<file path="src/rtl/csr_bridge_pkg.sv">
// Shared types and constants for the byte-stream CSR bridge and the CSR responders.
package csr_bridge_pkg;

  localparam logic [11:0] IDLE_ADDR = 12'h000;

  localparam logic [1:0] OP_READ  = 2'b00;
  localparam logic [1:0] OP_WRITE = 2'b01;
  localparam logic [1:0] OP_SET   = 2'b10;
  localparam logic [1:0] OP_CLEAR = 2'b11;

  localparam logic [7:0] ST_OK       = 8'h00;
  localparam logic [7:0] ST_NORESP   = 8'h01;
  localparam logic [7:0] ST_RESERVED = 8'h02;

  localparam logic [2:0] MOD_NONE  = 3'b000;
  localparam logic [2:0] MOD_WRITE = 3'b001;
  localparam logic [2:0] MOD_SET   = 3'b010;
  localparam logic [2:0] MOD_CLEAR = 3'b011;

  typedef enum logic [2:0] {
    S_RX_OP, S_RX_AL, S_RX_AH, S_RX_DATA,
    S_BUS_ADDR, S_BUS_EXEC, S_BUS_CAPT, S_TX
  } state_e;

  // Opcode field maps straight onto the modify encoding.
  function automatic logic [2:0] op_to_mod(input logic [1:0] op);
    return {1'b0, op};
  endfunction

endpackage

</file>
<file path="src/rtl/csr_bridge.sv">
// Host byte-stream to CSR bus initiator: parse command, run one D/E/M access,
// return a 5-byte status + read-data response.
module csr_bridge
  import csr_bridge_pkg::*;
(
  input  logic        clk,
  input  logic        rstn,
  input  logic        in_valid,
  input  logic [7:0]  in_data,
  output logic        in_ready,
  output logic        out_valid,
  output logic [7:0]  out_data,
  input  logic        out_ready,
  output logic [11:0] csr_addr,
  output logic        csr_read,
  output logic [2:0]  csr_modify,
  output logic [31:0] csr_wdata,
  input  logic [31:0] csr_rdata,
  input  logic        csr_valid,
  output logic        busy
);

  state_e          state_q;
  logic            in_ready_q, out_valid_q, read_q, busy_q, rsv_q;
  logic [7:0]      out_data_q;
  logic [11:0]     addr_q, tgt_q;
  logic [2:0]      modify_q, cnt_q;
  logic [31:0]     wdata_q;
  logic [1:0]      op_q;
  logic [3:0][7:0] wbuf_q, rdata_q;
  logic            in_acc, out_acc;

  assign in_acc  = in_valid & in_ready_q;
  assign out_acc = out_valid_q & out_ready;

  always_ff @(posedge clk) begin
    if (!rstn) begin
      state_q     <= S_RX_OP;
      in_ready_q  <= 1'b1;
      out_valid_q <= 1'b0;
      out_data_q  <= '0;
      addr_q      <= IDLE_ADDR;
      read_q      <= 1'b0;
      modify_q    <= MOD_NONE;
      wdata_q     <= '0;
      busy_q      <= 1'b0;
      op_q        <= OP_READ;
      rsv_q       <= 1'b0;
      tgt_q       <= '0;
      wbuf_q      <= '0;
      rdata_q     <= '0;
      cnt_q       <= '0;
    end else begin
      case (state_q)
        S_RX_OP: if (in_acc) begin
          op_q    <= in_data[1:0];
          rsv_q   <= |in_data[7:2];
          wbuf_q  <= '0;
          state_q <= S_RX_AL;
        end
        S_RX_AL: if (in_acc) begin
          tgt_q[7:0] <= in_data;
          state_q    <= S_RX_AH;
        end
        S_RX_AH: if (in_acc) begin
          tgt_q[11:8] <= in_data[3:0];
          cnt_q       <= '0;
          if (rsv_q) begin
            // Reserved opcode: skip the bus entirely and answer straight away.
            in_ready_q  <= 1'b0;
            out_valid_q <= 1'b1;
            out_data_q  <= ST_RESERVED;
            rdata_q     <= '0;
            state_q     <= S_TX;
          end else if (op_q != OP_READ) begin
            state_q <= S_RX_DATA;
          end else begin
            in_ready_q <= 1'b0;
            addr_q     <= {in_data[3:0], tgt_q[7:0]};
            busy_q     <= 1'b1;
            state_q    <= S_BUS_ADDR;
          end
        end
        S_RX_DATA: if (in_acc) begin
          wbuf_q[cnt_q[1:0]] <= in_data;
          cnt_q              <= cnt_q + 3'd1;
          if (cnt_q == 3'd3) begin
            in_ready_q <= 1'b0;
            addr_q     <= tgt_q;
            busy_q     <= 1'b1;
            state_q    <= S_BUS_ADDR;
          end
        end
        S_BUS_ADDR: begin
          addr_q   <= IDLE_ADDR;
          read_q   <= 1'b1;
          modify_q <= op_to_mod(op_q);
          wdata_q  <= wbuf_q;
          state_q  <= S_BUS_EXEC;
        end
        S_BUS_EXEC: begin
          read_q   <= 1'b0;
          modify_q <= MOD_NONE;
          wdata_q  <= '0;
          state_q  <= S_BUS_CAPT;
        end
        S_BUS_CAPT: begin
          // Responders present M-stage data now; capture it with the status.
          busy_q      <= 1'b0;
          out_valid_q <= 1'b1;
          out_data_q  <= csr_valid ? ST_OK : ST_NORESP;
          rdata_q     <= csr_valid ? csr_rdata : '0;
          cnt_q       <= '0;
          state_q     <= S_TX;
        end
        S_TX: if (out_acc) begin
          cnt_q <= cnt_q + 3'd1;
          if (cnt_q == 3'd4) begin
            out_valid_q <= 1'b0;
            out_data_q  <= '0;
            in_ready_q  <= 1'b1;
            state_q     <= S_RX_OP;
          end else begin
            out_data_q <= rdata_q[cnt_q[1:0]];
          end
        end
        default: state_q <= S_RX_OP;
      endcase
    end
  end

  assign in_ready   = in_ready_q;
  assign out_valid  = out_valid_q;
  assign out_data   = out_data_q;
  assign csr_addr   = addr_q;
  assign csr_read   = read_q;
  assign csr_modify = modify_q;
  assign csr_wdata  = wdata_q;
  assign busy       = busy_q;

endmodule

</file>
<file path="config.mk">
export PLATFORM = ihp-sg13g2
export DESIGN_NAME = csr_bridge
export DESIGN_NICKNAME = d
export VERILOG_FILES = /design/src/rtl/csr_bridge_pkg.sv /design/src/rtl/csr_bridge.sv
export SDC_FILE = /design/constraint.sdc
export NUM_CORES = 1
export LEC_CHECK = 0
export BUFFER_PORTS_ARGS = -buffer_cell sg13g2_buf_4
export CAP_MARGIN = 20
export CORE_ASPECT_RATIO = 0.9
export CORE_MARGIN = 17
export CORE_UTILIZATION = 45
export CTS_CLUSTER_SIZE = 5
export DETAILED_ROUTE_END_ITERATION = 10
export PLACE_DENSITY_LB_ADDON = 0.08
export SYNTH_ARGS = -nofsm -noshare
export SYNTH_HDL_FRONTEND = slang
export SYNTH_SLANG_ARGS = --single-unit
export TNS_END_PERCENT = 30
</file>
<file path="constraint.sdc">
create_clock -name clk -period 1.7 [get_ports clk]
set_input_delay 0.255 -clock clk [delete_from_list [all_inputs] [get_ports clk]]
set_output_delay 0.255 -clock clk [all_outputs]
set_load 0.02 [all_outputs]
</file>
== Yosys cells after proc, flatten, opt, wreduce, memory -nomap -nowiden ==
Index checks and enable logic that the tools add are counted.

* Reduce and logical (&&, ||, !) cells: 24
* Eq/ne operators: 20
* Muxes and demuxes: 60
* Add/subtract/negate cells: 1
* $lt $le $gt $ge: 2
* Bitwise operators: 2

{| class="wikitable"
|+ Operators by type and width
! kind !! count
|-
| $pmux W32 S2 || 3
|-
| $mux W32 || 5
|-
| $mux W12 || 5
|-
| $mux W8 || 6
|-
| $mux W3 || 12
|-
| $pmux W12 S3 || 1
|-
| $bwmux W32 || 1
|-
| $pmux W3 S8 || 1
|-
| $pmux W8 S3 || 1
|-
| $ne A2 B2 Y1 const B || 10
|-
| $mux W1 || 17
|-
| $bmux W8 S2 || 1
|-
| $demux W8 S2 || 1
|-
| $eq A3 B3 Y1 const B || 5
|-
| $reduce_and A7 Y1 || 2
|-
| $pmux W3 S4 || 1
|-
| $reduce_and A6 Y1 || 2
|-
| $reduce_bool A3 Y1 || 4
|-
| $eq A3 B2 Y1 const B || 3
|-
| $pmux W1 S3 || 3
|-
| $reduce_and A4 Y1 || 2
|-
| $reduce_bool A2 Y1 || 4
|-
| $pmux W3 S2 || 1
|-
| $reduce_and A2 Y1 || 3
|-
| 13 further kinds || 15
|}

* Logic and storage cells: 131
* Bits in registers: 144
* Input port bits: 45
* Output and inout port bits: 59

== Depth between registers and ports, before layout ==
* Depth after elaboration: 7
* Mapped depth: 10
* Gate-level depth less buffers: 5

== Worst setup path after synthesis ==
Ideal clock, no wire load.

* Path kind: reg2reg
* Start point: register in_ready_q (netlist: in_ready)
* End point: register wbuf_q[16] (netlist bit)
* Cell stages (with the launch flop): 9
* Library setup time: 126 ps
* Path buffers: 3
* Required time: 1574 ps
* Setup slack: 545 ps
* Clock period less this slack: 1155 ps
* Data arrival time: 1029 ps
* Cells stage by stage: dfrbpq_1 nand3b_1 buf_1 a21o_1 buf_4 nor3_2 buf_8 nand2b_1 a21oi_1

* Word-level cells in the longest chain between the ends: 3
* Elaborated cells between the ends (all ways): 4
* Classes of those cells: eq/ne: 2; bitwise: 1; reduce/logical: 1

{| class="wikitable"
|+ RTL lines
! what !! RTL line !! source
|-
| start, declared || csr_bridge.sv:24 || <nowiki>logic in_ready_q, out_valid_q, read_q, busy_q, rsv_q;</nowiki>
|-
| start signal, assigned || csr_bridge.sv:39 || <nowiki>in_ready_q <= 1'b1;</nowiki>
|-
| start signal, assigned || csr_bridge.sv:70 || <nowiki>in_ready_q <= 1'b0;</nowiki>
|-
| start signal, assigned || csr_bridge.sv:78 || <nowiki>in_ready_q <= 1'b0;</nowiki>
|-
| $and A1 B1 Y1 (*) || csr_bridge.sv:33 || <nowiki>assign in_acc = in_valid & in_ready_q;</nowiki>
|-
| $ne A2 B2 Y1 (no source line) || - ||
|-
| $reduce_and A3 Y1 (no source line) (*) || - ||
|-
| end signal, assigned by index || csr_bridge.sv:85 || <nowiki>wbuf_q[cnt_q[1:0]] <= in_data;</nowiki>
|-
| end, declared || csr_bridge.sv:30 || <nowiki>logic [3:0][7:0] wbuf_q, rdata_q;</nowiki>
|}

Mark *: on every way between the ends. The rest lies on a longest branch, timed or not.
A chain may end at the register's enable or synchronous reset.

== Final worst setup path ==
* Start point: register state_q[1]
* End point: register rdata_q[21] (netlist bit)

* Word-level cells in the longest chain between the ends: 3
* Elaborated cells between the ends (all ways): 7
* Classes of those cells: eq/ne: 4; mux: 1; reduce/logical: 2

{| class="wikitable"
|+ RTL lines
! what !! RTL line !! source
|-
| start, declared || csr_bridge.sv:23 || <nowiki>state_e state_q;</nowiki>
|-
| start signal, assigned || csr_bridge.sv:38 || <nowiki>state_q <= S_RX_OP;</nowiki>
|-
| start signal, assigned || csr_bridge.sv:59 || <nowiki>state_q <= S_RX_AL;</nowiki>
|-
| start signal, assigned || csr_bridge.sv:63 || <nowiki>state_q <= S_RX_AH;</nowiki>
|-
| $eq A3 B2 Y1 / $eq A3 B3 Y1 (equally long branches) || csr_bridge.sv:54 || <nowiki>case (state_q)</nowiki>
|-
| $ne A2 B2 Y1 (no source line) / $reduce_bool A2 Y1 (equally long branches) || - ||
|-
| $reduce_and A3 Y1 (no source line) || - ||
|-
| end signal, assigned || csr_bridge.sv:112 || <nowiki>rdata_q <= csr_valid ? csr_rdata : '0;</nowiki>
|-
| end, declared || csr_bridge.sv:30 ||
|}

Parallel ways exist; a longest one is shown, timed or not.

==> summary.txt <==
Status - finished with violations
Failing checks - max-fanout violations
Initial antenna violation count - 0
Sw Pwr - 1450 uW
Via density per instance - 5.42
TritonCTS Sinks - 143
Cell Rows - 40
Grt ovf - 0
Leakage - 0.719 uW
Wire per inst - 24.3 um
Filler Cell Count - 1309
Port-buffer cells - 102
Ant diodes - 0
RePlAce Congestion - 0.512
# nets final - 1040
Min-delay src - csr_rdata[0]
Final Hold Violating Endpoints - 0
Final ANT Viol Nets - 0
CP required - 1930 ps
Register share of total power - 0.512
Clock skew - 8.68 ps
Slew margin rel. - 0.846
Vias - 5465
Overall Global Routing Usage - 0.0857
Seq/Total Area, Yosys - 0.581
DRC Markers - 0
Setup-failing EPs final - 0
Post_cts resized - 0
Yosys reg bits - 143
Final setup TNS - 0 ps
Area of the multi-input gates - 4420 um^2
CP arrival - 1630 ps
Critical Path End Type - flip-flop
First-pass GRT wire length - 39300 um
Clock Path Buffers - 3
Logic gate share of total power - 0.045
Final min period - 1400 ps
DP HPWL - 19000 um
Synthesized netlist cell count - 681
I/O pin count - 104
Delay-heaviest family, CP - simple AND/OR/NAND/NOR gates
H-Tree Depth - 5
Pin count of the biggest net entering global routing - 17
Post-synth cell types - 33
DRT iter0 DRCs - 275
Core area - 26000 um^2
Switching fraction of total power - 0.161
Max-cap violations - 0
Clock power share - 0.443
CP max FO - 8
Syn Area/Cell - 17.7 um^2
Post-synth top flop - dfrbpq_1
Worst path max stage delay - 290 ps
Vias in the first global route - 5882
CTS clk-pin slew, worst paths - 30 ps
Worst Tran Pin Value - 387 ps
Cts hold-fix bufs - 0
CP Cell Sequence - buf_1 -> inv_1 -> nor2_1 -> and3_1 -> buf_8 -> buf_1 -> a22oi_1 -> nor2_1
Mapped Area - 12100 um^2
WHS Endpoint - rdata_q[0]
Num CTS Buffers - 49
Post-CTS Setup Bufs - 0
Final wirelength - 24500 um
Cell Int Power - 7580 uW
IR drop worst, VDD - 59100 uV
Pwr dens - 556 nW/um^2
Most frequent cells in the layout - dfrbpq_1, tiehi, buf_4
Layout cell share with drive strength beyond 1 - 0.169
Crit path launch type - flip-flop
Placed instance area - 14700 um^2
Hold Path Class - primary input to flip-flop
CTS tree - done
Design area - 16300 um^2
Kind of critical path - flip-flop to flip-flop
Die Y - 189 um
Hold path depth - 3
Register Area - 7010 um^2
N_taps - 0
Die width - 207 um
Pins over their fanout limit - 1
Count of pins over their slew limit - 0
Synth Warn # - 1
Clk root buf - buf_8
Worst R2R Start - state_q[1]
Max Clk Rate - 716 MHz
Router iterations before antenna repair - 4
Clock Latency Late Sink - 360 ps
Worst path bufs/invs - 4
Reg2reg end - rdata_q[21]
P&R area growth vs syn - 34.8%
RSZ-0062 raised after global routing - no
Initial core utilization - 0.464
R2r setup slk - 300 ps
CP max-delay cell - and3_1
Final Cycle Share - 0.822
Die area - 39100 um^2
R2R cell count - 8
[sequential cells by signal, summed over array words and instances (netlist names)]
register / count
rdata_q: 32
cnt_q: 3
rsv_q: 1
csr_read: 1
csr_wdata: 32
busy: 1
state_q: 3
wbuf_q: 32
csr_modify: 2
tgt_q: 12
in_ready: 1
op_q: 2
csr_addr: 12
out_data: 8
out_valid: 1
[metrics by stage]
stage               hold slack [ps]  power (uW)  std cells  setup WS (ps)   util
floorplan                       263        4910        823            545      -
global placement                271        5050        944            337  0.565
detailed placement              281        5060        944            298  0.565
CTS                            59.5        9060       1008            324  0.626
global route                   56.9        9280       1008            181  0.626
finish                         76.7        9030       1008            303  0.626
[worst min-delay path, stage by stage]
cell     delay, ps
buf_4           60
a22oi_1         60
nor2_1          40
[cells by family after synthesis]
logic type / Yosys count / synth area share
AND/OR/NAND/NOR: 289 / 0.198
buffers and inverters: 69 / 0.0507
multiplexers: 9 / 0.0268
AO/OA/AOI/OAI: 169 / 0.142
other: 2 / 0.00120
flip-flops: 143 / 0.581
[area by class of cell]
type,instances,area share
tie,144,0.0643
sequential,143,0.431
clock inverter,15,0.00502
timing repair buffer,180,0.132
inverter,10,0.00335
clock buffer,49,0.0925
multi-input combinational,467,0.272
[worst max-delay path by stage]
stage / depth (start not counted) / slack, ps / end / start
2_1_floorplan: 8 / 550 / wbuf_q[16] / in_ready
3_3_place_gp: 7 / 340 / out_data[5] / state_q[2]
3_5_place_dp: 8 / 300 / rdata_q[5] / in_valid
4_1_cts: 8 / 320 / rdata_q[21] / state_q[1]
5_1_grt: 7 / 180 / rdata_q[5] / state_q[0]
6_report: 8 / 300 / rdata_q[21] / state_q[1]
[layer usage]
metal   track usage  up-vias  wire length, um
Metal3        0.141       72            10800
Metal2        0.208     2418            13300
Metal1            -     2969                -
Metal4            0        6              345
Metal5            0        -               37
[cell usage after synthesis, drive strengths merged, types with 4 or more instances]
master    n  share of area
nand2    87          0.053
inv      10         0.0045
mux4      8          0.025
nand3     9         0.0068
o21ai    24          0.018
nand2b   42          0.032
nor3     11         0.0095
nor2     88          0.054
dfrbpq  143           0.58
buf      59          0.046
nor2b    28          0.021
a221oi    6         0.0072
a22oi    72          0.065
a21o      4         0.0042
and2     13         0.0098
a21oi    63          0.048
[power groups by stage]
stage | logic (uW) | registers, uW | clock network [uW]
after detailed placement | 396 | 4660 | 0
after global routing | 449 | 4630 | 4210
after floorplan | 256 | 4660 | 0
final | 403 | 4630 | 4000
after global placement | 391 | 4660 | 0
after CTS | 398 | 4630 | 4040
Note: power is estimated with default switching activity, not from simulation.
